[src/rtl/output_credit_unit.sv]
// -----------------------------------------------------------------------------
// output_credit_unit
//
// Per-output-port stage that sits after the input-unit controllers and the
// crossbar. There is one instance for each output direction.
//
// The block does three jobs:
//   * It tracks the free slots in the downstream router's input FIFO, which is
//     the credit count. credit_avail is exported so that switch allocation
//     does not grant this port when the downstream buffer is full.
//   * It registers the flit leaving the crossbar onto the output link.
//   * It checks that every credit decrement (an SA grant) is followed, exactly
//     one cycle later, by one valid flit from switch traversal.
//
// Ports
//   clk            in   system clock
//   rst            in   asynchronous, active-high reset
//   credit_decre   in   OR of all input units' decrement bits for this port
//                       (SA-grant cycle)
//   st_valid       in   crossbar output valid for this port
//   st_data        in   crossbar output flit
//   credit_in      in   credit-return pulse from the downstream router
//   credit_avail   out  high while credit_count is non-zero
//   credit_count   out  current credit counter
//   out_valid      out  registered flit valid to the downstream link
//   out_data       out  registered flit to the downstream link
//   err_overflow   out  sticky: a credit came back while the counter was full
//   err_underflow  out  sticky: a decrement arrived with zero credits
//   err_protocol   out  sticky: st_valid disagreed with the previous cycle's
//                       credit_decre
// -----------------------------------------------------------------------------
module output_credit_unit #(
  parameter int DATA_WIDTH = 36,
  parameter int BUF_DEPTH  = 4,
  parameter int CNT_WIDTH  = $clog2(BUF_DEPTH + 1)
) (
  input  logic                  clk,
  input  logic                  rst,
  input  logic                  credit_decre,
  input  logic                  st_valid,
  input  logic [DATA_WIDTH-1:0] st_data,
  input  logic                  credit_in,
  output logic                  credit_avail,
  output logic [CNT_WIDTH-1:0]  credit_count,
  output logic                  out_valid,
  output logic [DATA_WIDTH-1:0] out_data,
  output logic                  err_overflow,
  output logic                  err_underflow,
  output logic                  err_protocol
);

  // Full-scale credit value. The counter reloads to this value on reset.
  localparam logic [CNT_WIDTH-1:0] CNT_FULL = CNT_WIDTH'(BUF_DEPTH);
  localparam logic [CNT_WIDTH-1:0] CNT_ZERO = '0;
  localparam logic [CNT_WIDTH-1:0] CNT_ONE  = CNT_WIDTH'(1);

  // ---------------------------------------------------------------------------
  // State
  // ---------------------------------------------------------------------------
  logic [CNT_WIDTH-1:0]  credit_count_q, credit_count_d;
  logic                  out_valid_q,    out_valid_d;
  logic [DATA_WIDTH-1:0] out_data_q,     out_data_d;
  logic                  decre_d1_q,     decre_d1_d;
  logic                  err_overflow_q,  err_overflow_d;
  logic                  err_underflow_q, err_underflow_d;
  logic                  err_protocol_q,  err_protocol_d;

  // ---------------------------------------------------------------------------
  // Credit counter
  // ---------------------------------------------------------------------------
  // When a return and a decrement arrive in the same cycle they cancel out.
  // This holds at either boundary as well, so only the one-sided events can
  // move the counter or raise an error.
  logic credit_up;
  logic credit_dn;
  logic overflow_set;
  logic underflow_set;

  assign credit_up = credit_in    & ~credit_decre;
  assign credit_dn = credit_decre & ~credit_in;

  always_comb begin
    credit_count_d = credit_count_q;
    overflow_set   = 1'b0;
    underflow_set  = 1'b0;
    if (credit_up) begin
      if (credit_count_q == CNT_FULL) begin
        // Extra credit with nowhere to go: saturate and flag it.
        overflow_set = 1'b1;
      end else begin
        credit_count_d = credit_count_q + CNT_ONE;
      end
    end else if (credit_dn) begin
      if (credit_count_q == CNT_ZERO) begin
        // A grant was issued with no credit: saturate and flag it.
        underflow_set = 1'b1;
      end else begin
        credit_count_d = credit_count_q - CNT_ONE;
      end
    end
  end

  // ---------------------------------------------------------------------------
  // Link register
  // ---------------------------------------------------------------------------
  // out_data keeps its last flit while the link is idle. This avoids toggling
  // the wide link bus for no reason.
  always_comb begin
    out_valid_d = st_valid;
    out_data_d  = st_valid ? st_data : out_data_q;
  end

  // ---------------------------------------------------------------------------
  // Grant / traversal pairing check
  // ---------------------------------------------------------------------------
  // A grant in cycle T must produce a crossbar flit in T+1, and no flit may
  // appear without a grant. Comparing st_valid against the grant delayed by
  // one cycle catches both a missing flit and a spurious flit.
  logic protocol_set;

  assign decre_d1_d   = credit_decre;
  assign protocol_set = st_valid ^ decre_d1_q;

  // All error flags are sticky until reset.
  always_comb begin
    err_overflow_d  = err_overflow_q  | overflow_set;
    err_underflow_d = err_underflow_q | underflow_set;
    err_protocol_d  = err_protocol_q  | protocol_set;
  end

  // ---------------------------------------------------------------------------
  // Registers
  // ---------------------------------------------------------------------------
  // Reset drops any in-flight flit and reloads the full credit count. The
  // downstream FIFO is cleared by the same reset, so the two stay consistent.
  always_ff @(posedge clk or posedge rst) begin
    if (rst) begin
      credit_count_q  <= CNT_FULL;
      out_valid_q     <= 1'b0;
      out_data_q      <= '0;
      decre_d1_q      <= 1'b0;
      err_overflow_q  <= 1'b0;
      err_underflow_q <= 1'b0;
      err_protocol_q  <= 1'b0;
    end else begin
      credit_count_q  <= credit_count_d;
      out_valid_q     <= out_valid_d;
      out_data_q      <= out_data_d;
      decre_d1_q      <= decre_d1_d;
      err_overflow_q  <= err_overflow_d;
      err_underflow_q <= err_underflow_d;
      err_protocol_q  <= err_protocol_d;
    end
  end

  // ---------------------------------------------------------------------------
  // Outputs
  // ---------------------------------------------------------------------------
  // credit_avail is decoded from the counter register only. Keeping
  // credit_decre and credit_in out of this path avoids a combinational loop
  // through switch allocation.
  assign credit_avail  = (credit_count_q != CNT_ZERO);
  assign credit_count  = credit_count_q;
  assign out_valid     = out_valid_q;
  assign out_data      = out_data_q;
  assign err_overflow  = err_overflow_q;
  assign err_underflow = err_underflow_q;
  assign err_protocol  = err_protocol_q;

endmodule
[config.mk]
export PLATFORM = asap7
export DESIGN_NAME = output_credit_unit
export DESIGN_NICKNAME = d
export VERILOG_FILES = /design/src/rtl/output_credit_unit.sv
export SDC_FILE = /design/constraint.sdc
export NUM_CORES = 1
export LEC_CHECK = 0
export ABC_AREA = 0
export ABC_CLOCK_PERIOD_IN_PS = 349
export BUFFER_PORTS_ARGS = -buffer_cell BUFx4_ASAP7_75t_R
export CAP_MARGIN = 10
export CELL_PAD_IN_SITES_DETAIL_PLACEMENT = 1
export CELL_PAD_IN_SITES_GLOBAL_PLACEMENT = 2
export CORE_ASPECT_RATIO = 1.2
export CORE_UTILIZATION = 34
export CORNER = BC
export CTS_BUF_LIST = BUFx16f_ASAP7_75t_R
export DETAILED_ROUTE_END_ITERATION = 10
export PLACE_DENSITY = 0.89
export SETUP_SLACK_MARGIN = 15.0
export SYNTH_ARGS = -nofsm -noshare
export SYNTH_HDL_FRONTEND = slang
export SYNTH_SLANG_ARGS = --single-unit
[constraint.sdc]
# times in ps, capacitances in fF
create_clock -name clk -period 349 [get_ports clk]
set_clock_uncertainty 5 [all_clocks]
set_input_delay 69.8 -clock clk [delete_from_list [all_inputs] [get_ports clk]]
set_output_delay 69.8 -clock clk [all_outputs]
set_load 0.5 [all_outputs]
# --- After elaboration in Yosys (flattened, before gate mapping) ---
# Cells that the tools add are included.
word_totals:
  register_bits: 44
  in_bits: 41
  out_inout_bits: 44
  wordCells: 33
classes:
  n_addsub: 2
  n_eq_ne: 3
  mux: 9
  bitwise: 8
  reduce_logical: 4
ops:
  columns: ["op", "n"]
  rows:
  - ["$mux 3", 4]
  - ["$mux 1", 5]
  - ["$ne 2x2->1 const B", 2]
  - ["$add 3x1->3 const B", 1]
  - ["$eq 3x3->1 const B", 1]
  - ["$logic_not 3->1", 1]
  - ["$or 1x1->1", 3]
  - ["$reduce_and 3->1", 1]
  - ["$reduce_bool 3->1", 1]
  - ["$sub 3x1->3 const B", 1]
  - ["$and 1x1->1", 2]
  - ["$not 1->1", 2]
  - ["$reduce_bool 2->1", 1]
  - ["$xor 1x1->1", 1]

# --- Depth between registers and ports, before layout ---
# Gate-level depths: netlist of run 1.
logic_depth:
  depth_word: 5
  mapped_depth: 4
  ltp_nobuf: 4

# --- Least setup slack after synthesis of run 1 ---
# No wires, ideal clock.
synth_path:
  path_kind: "register to output"
  from: "register credit_count_q[0] (netlist: credit_count[0])"
  to: "output port credit_avail"
  t_arrival_ps: 85.2
  required_time_ps: 274.2
  setup_slack_ps: 189.0
  stages_incl_launch_ff: 3
  n_path_buf: 0
  cell_sequence: "DFFASRHQNx1 AND3x1 INVx1"
synth_via:
  elab_chain_cells: 1
synth_rtl:
  columns: ["item", "line", "rtl"]
  rows:
  - ["start: declaration", "60", "logic [CNT_WIDTH-1:0] credit_count_q, credit_count_d;"]
  - ["start signal: assignment", "146", "credit_count_q <= credit_count_d;"]
  - ["$reduce_bool 3->1", "162", "assign credit_avail = (credit_count_q != CNT_ZERO);"]
  - ["end: declaration", "43", "output logic credit_avail,"]
# Every way passes these cells.

# --- Worst setup path in the final report of run 1 ---
# Same ends and word-level chain as after synthesis.

==> results of run 1 <==
-- cell type report --
class | count | area, sq um
Sequential cell | 44 | 16.7
Clock buffer | 5 | 1.60
Timing Repair Buffer | 86 | 8.75
Clock inverter | 3 | 0.146
Tie cell | 44 | 1.92
Tap cell | 76 | 2.22
Inverter | 83 | 3.69
Fill cell | 641 | 44.0
Multi-Input combinational cell | 92 | 9.11
-- state kept, by name, summed over array words and instances, names as in the netlist --
register       count
out_valid          1
err_overflow       1
decre_d1_q         1
err_underflow      1
credit_count       3
out_data          36
err_protocol       1
-- report_power, final --
part	total [mW]	leakage [nW]	switching, mW	internal, mW
registers	0.203	5.32	0.0155	0.187
logic	0.145	15.6	0.0563	0.0885
clock network	0.205	1.70	0.0726	0.132
total	0.553	22.6	0.144	0.408
-- cells in the mapped netlist, drive strengths merged --
library cell and instances:
TIEHI 1, NOR2 1, AOI21 1, BUF 8, OAI21 2, INV 83
OA211 2, OR3 1, OR2 2, AO21 1, XNOR2 1, XOR2 2
AND4 1, OR5 1, NAND2 37, AND3 4, OA21 36, DFFASRHQN 44
-- metal layers --
metal	vias to the layer above	routed length, um	GRT usage (%)
M1	857	-	-
M2	1131	192	10.4
M3	106	291	12.3
M4	51	57	2.68
M5	0	48	2.99
M6	0	0	0
M7	-	0	0
-- worst max-delay path: stages (launching register included) --
cell and delay, ps:
DFFASRHQNx1 60, AND3x1 24, INVx1 6, BUFx4 18
-- metrics by stage --
step           cells  util, %  area [sq um]  setup WS [ps]  hold WS [ps]
4_1_cts          433     50.1          44.1            131          34.9
3_5_place_dp     425     48.1          42.4            143          34.0
3_3_place_gp     425     48.1          42.4            144          32.8
2_1_floorplan    271        -          32.3            156          30.9
6_report         433     50.1          44.1            134          34.3
5_1_grt          433     50.1          44.1            128          36.4
-- cells by family after synthesis --
family	after synthesis	share of synthesized area, %
buffers and inverters	91	15.0
AND/OR/NAND/NOR	47	14.1
flip-flops	44	54.9
AO/OA/AOI/OAI	42	14.3
XOR/XNOR	3	1.58
other	1	0.144
-- worst max-delay path by stage --
stage                                from               to
after floorplan                       rst  credit_count[2]
after global placement           st_valid     err_protocol
after detailed placement         st_valid     err_protocol
after CTS                 credit_count[0]     credit_avail
after global routing      credit_count[0]     credit_avail
final                     credit_count[0]     credit_avail
==> key figures, run 1 <==
Synth
  – Top cells by area, synth: DFFASRHQNx1 55%, OA21x2 12%, INVx1 12%
  – Synth top area share: 54.9%
  – Netlist cell types: 23
  – Seq cells post-synth: 44
  – Cell taking the most area after synthesis: DFFASRHQNx1
  – Synth Area per Inst: between 0.1 and 0.15 sq um
  – Mapped Cells: around 230
  – Ys Warns: 1
  – Syn Std Cell Area: 30.4 sq um
  – Sequential-to-total area share from yosys stat: 54.9%

Routing
  – Via density: 4.95
  – Vias: 2145
  – Routed WL per cell: 1.36 um
  – Drt drc: 0
  – Routed Antenna Nets: 0
  – Post-Route WL: around 590 um
  – Initial DRC count: 27
  – First-pass iteration count of the detailed router: 3

Power
  – Power, Total: around 0.55 mW
  – Leakage: between 20 and 25 nW
  – Power Dens Cells: around 13000 nW/um^2
  – Peak VDD IR: 0.00382 V

Floorplanning
  – IO Pins: between 80 and 90
  – Die area: 131 sq um
  – Die Span X: 10.6 um
  – # rows: 38
  – Starting Density: 34.5%
  – Die Span Y: 12.4 um
  – Core area: between 80 and 90 sq um

Timing
  – Max Slew Vio Count: 0
  – Maximum clock rate: 4660 MHz
  – Crit path time final: 215 ps
  – Worst slew pin tran: 169 ps
  – RSZ-0062 raised after global routing: false
  – Final hold violation count: 0
  – Setup TNS: 0 ps
  – Max_slew headroom: 47.1%
  – Final setup fails: 0
  – Final Cycle Share: 61.6%

Clock network
  – Hold_buf cts: 0
  – CTS tree: done
  – Setup bufs post-CTS: 0
  – Max Root-Sink Buffers: 2
  – Cts bufs inserted: 5
  – # resized after CTS: 0
  – Clk slew on worst S/H paths: ~8.4 ps
  – Clock Latency Late Sink: 31 ps
  – H-tree levels: 2
  – Clk sink count: 44
  – Root Buffer: BUFx16f

Hold path
  – Hold WC Path Type: flop to flop
  – Hold Path Sink: err_protocol
  – Hold Path Cell Cnt: 1
  – Min-delay src: err_protocol

Worst setup path
  – RR Endpoint: credit_count[1]
  – Worst path arrival time: between 100 and 150 ps
  – WS Path Type: flop to primary output
  – FF-to-FF path depth: 3
  – Critical path fanouts, max: 7
  – Worst r2r src: credit_count[0]
  – Critical path required time: 274 ps
  – CP startpoint kind: flop
  – Worst reg-to-reg setup slack: 210 ps
  – CP Capture Type: primary output

Place
  – Post-DP HPWL: roughly 470 um
  – Routability cong.: 0.508
  – PortBufs: 84

Flow run
  – Max_cap viols: 0

Cells and area
  – Commonest non-fill, non-tap cell in the layout: BUFx4
  – P&R area growth vs syn: 45.2%
  – Ratio of cells with drive above 1 in the final layout: between 30% and 40%
  – Most frequent cells in the layout: 84 x BUFx4, 83 x INVx1, 44 x DFFASRHQNx1, 44 x TIEHIx1, 37 x NAND2x1
  – # diodes: 0
  – Fin nets: between 300 and 400

GRT
  – Global-route usage over all layers: between 5 and 6%
  – Largest net degree at the start of global routing: 75
  – Number of global-route vias before repair: 2284
  – Gr ovfl total: 0
  – First-pass GRT wire length: roughly 1000 um

Status
  – Status: complete, no violations
Note: power is estimated with default switching activity, not from simulation.
==> run 2: changes to the inputs <==
--- a/config.mk
+++ b/config.mk
@@ -6,17 +6,17 @@
 export NUM_CORES = 1
 export LEC_CHECK = 0
 export ABC_AREA = 0
-export ABC_CLOCK_PERIOD_IN_PS = 349
+export ABC_CLOCK_PERIOD_IN_PS = 180
 export BUFFER_PORTS_ARGS = -buffer_cell BUFx4_ASAP7_75t_R
 export CAP_MARGIN = 10
 export CELL_PAD_IN_SITES_DETAIL_PLACEMENT = 1
 export CELL_PAD_IN_SITES_GLOBAL_PLACEMENT = 2
 export CORE_ASPECT_RATIO = 1.2
-export CORE_UTILIZATION = 34
+export CORE_UTILIZATION = 28
 export CORNER = BC
 export CTS_BUF_LIST = BUFx16f_ASAP7_75t_R
 export DETAILED_ROUTE_END_ITERATION = 10
-export PLACE_DENSITY = 0.89
+export PLACE_DENSITY = 0.79
 export SETUP_SLACK_MARGIN = 15.0
 export SYNTH_ARGS = -nofsm -noshare
 export SYNTH_HDL_FRONTEND = slang
==> constraint.sdc (replaced) <==
# times in ps, capacitances in fF
create_clock -name clk -period 180 [get_ports clk]
set_clock_uncertainty 5 [all_clocks]
set_input_delay 36 -clock clk [delete_from_list [all_inputs] [get_ports clk]]
set_output_delay 36 -clock clk [all_outputs]
set_load 0.5 [all_outputs]
==> key figures, run 2 (synthesis results as in run 1) <==
Power
  – Flop pwr share: 34.4%
  – Peak VDD IR: about 0.0075 V
  – P_sw: between 0.2 and 0.3 mW
  – Power Dens Cells: 24400 nW/um^2
  – Leakage: 23.7 nW
  – Net Sw Frac: 26.4%
  – P_int: just over 0.8 mW
  – Clock group share of total power: a little over a third
  – Power, Total: 1.11 mW
  – Combinational share of power: 29.5%

Worst setup path
  – CP Capture Type: primary output
  – Slowest-stage cell, CP: DFFASRHQNx1
  – WS Path Type: flop to primary output
  – CP startpoint kind: flop
  – FF-to-FF path depth: 4
  – Critical path endpoint: credit_avail
  – Worst path arrival time: approximately 130 ps
  – Worst r2r src: credit_count[2]
  – Critical Path, Cell by Cell: AND3x1, INVx1, BUFx4f
  – Critical path fanouts, max: 4
  – Levels on crit path: 3
  – Crit path buf inv count: 2
  – CP Launch Point: credit_count[1]
  – Worst reg-to-reg setup slack: 42 ps
  – Critical path required time: 139 ps
  – Slowest cell delay on critical path: 48 ps
  – RR Endpoint: credit_count[0]
  – CP top delay family: flip-flops

Clock network
  – Clk sink count: 44
  – H-tree levels: 2
  – CTS tree: done
  – Root Buffer: BUFx16f
  – Clock Latency Late Sink: 32 ps
  – Cts bufs inserted: 5
  – Max Root-Sink Buffers: 2
  – Hold_buf cts: 0
  – Clk slew on worst S/H paths: 9 ps

Cells and area
  – Most frequent cells in the layout: 83 x INVx1, 83 x BUFx4, 44 x DFFASRHQNx1, 44 x TIEHIx1, 37 x NAND2x1
  – Largest register FFs: 36
  – P&R area growth vs syn: 49.1%
  – Fin nets: approximately 410
  – Ratio of cells with drive above 1 in the final layout: 40.3%
  – # diodes: 0

GRT
  – First-pass GRT wire length: about 1.1 mm
  – Largest net degree at the start of global routing: 22
  – Global-route usage over all layers: 5.26%
  – Gr ovfl total: 0
  – Number of global-route vias before repair: about 2300

Floorplanning
  – # rows: 41
  – Die Span Y: 13.4 um
  – IO Pins: 85
  – Die Span X: 11.5 um
  – Starting Density: 29.0%
  – Die area: 154 sq um
  – Core area: about 100 sq um

Place
  – Post-DP HPWL: 500 um
  – Routability cong.: 0.502
  – PortBufs: 84

Routing
  – Post-Route WL: 627 um
  – Vias: 2211
  – First-pass iteration count of the detailed router: 2
  – Routed WL per cell: 1.40 um
  – Via density: ~4.9
  – M2 WL: 240 um
  – Drt drc: 0
  – M4 WL post-DR: ~53 um
  – Initial DRC count: 52
  – Routed M3 length: ~280 um
  – Routed Antenna Nets: 0

Timing
  – Max Slew Vio Count: 0
  – Worst slew pin tran: 74.2 ps
  – Final hold slack: 7.77 ps
  – Final setup fails: 0
  – Final hold violation count: 0
  – Setup TNS: 0 ps
  – RSZ-0062 raised after global routing: true
  – Crit path time final: 166 ps
  – Max_slew headroom: between 70% and 80%
  – Final Cycle Share: 92.3%
  – Maximum clock rate: 6020 MHz

Status
  – Status: complete, no violations

Flow run
  – Max_cap viols: 0

Hold path
  – Hold WC Path Type: input pin to flop
==> run 2: cell types whose count changed in the layout (fill, tap and decap cells not counted) <==
cell    before  now
BUFx3        2    5
BUFx4f       0    1
BUFx4       84   83
BUFx6f       0    5
==> run 2: area by class of cell <==
type | count | area [sq um]
Fill cell | 720 | 59.3
Tie cell | 44 | 1.92
Multi-Input combinational cell | 92 | 9.11
Tap cell | 82 | 2.39
Clock buffer | 5 | 1.60
Clock inverter | 3 | 0.146
Inverter | 83 | 3.69
Timing Repair Buffer | 94 | 9.75
Sequential cell | 44 | 16.7
==> run 2: timing repair <==
| item | CTS | global route |
|---|---|---|
| pin swaps | 1 | 0 |
| cloned | 0 | 0 |
| setup buffers | 4 | 1 |
| gates resized for setup | 1 | 0 |
| setup endpoints to repair | 3 | 2 |
==> run 2: through the flow <==
step,worst slack (ps),area [sq um],std cells,utilization [%]
after floorplan,21.2,32.3,271,-
after global placement,34.1,43.1,434,41.2
after detailed placement,31.3,43.1,434,41.2
after CTS,13.9,45.2,446,43.2
after global routing,10.4,45.3,447,43.3
final,13.9,45.3,447,43.3
==> run 2: routing by layer <==
metal | GRT usage, % | vias up
M4 | 2.55 | 50
M5 | 2.76 | 2
M6 | 0 | 0
M7 | 0 | -
M2 | 10.4 | 1166
M1 | - | 873
M3 | 10.3 | 120
==> run 2: how the worst min path moves through the flow <==
stage	start	end	slack, ps	cells after the start
detailed placement	err_protocol	err_protocol	33	1
finish	credit_decre	decre_d1_q	8	1
global route	credit_decre	decre_d1_q	7	1
CTS	credit_decre	decre_d1_q	7	1
global placement	err_protocol	err_protocol	32	1
floorplan	credit_decre	decre_d1_q	21	0
==> run 2: power groups by stage <==
stage | Combinational (mW) | Clock (mW) | Sequential [mW]
after global routing | 0.343 | 0.420 | 0.382
after detailed placement | 0.289 | 0 | 0.397
after floorplan | 0.157 | 0 | 0.395
after global placement | 0.287 | 0 | 0.396
after CTS | 0.323 | 0.407 | 0.380
final | 0.326 | 0.400 | 0.380
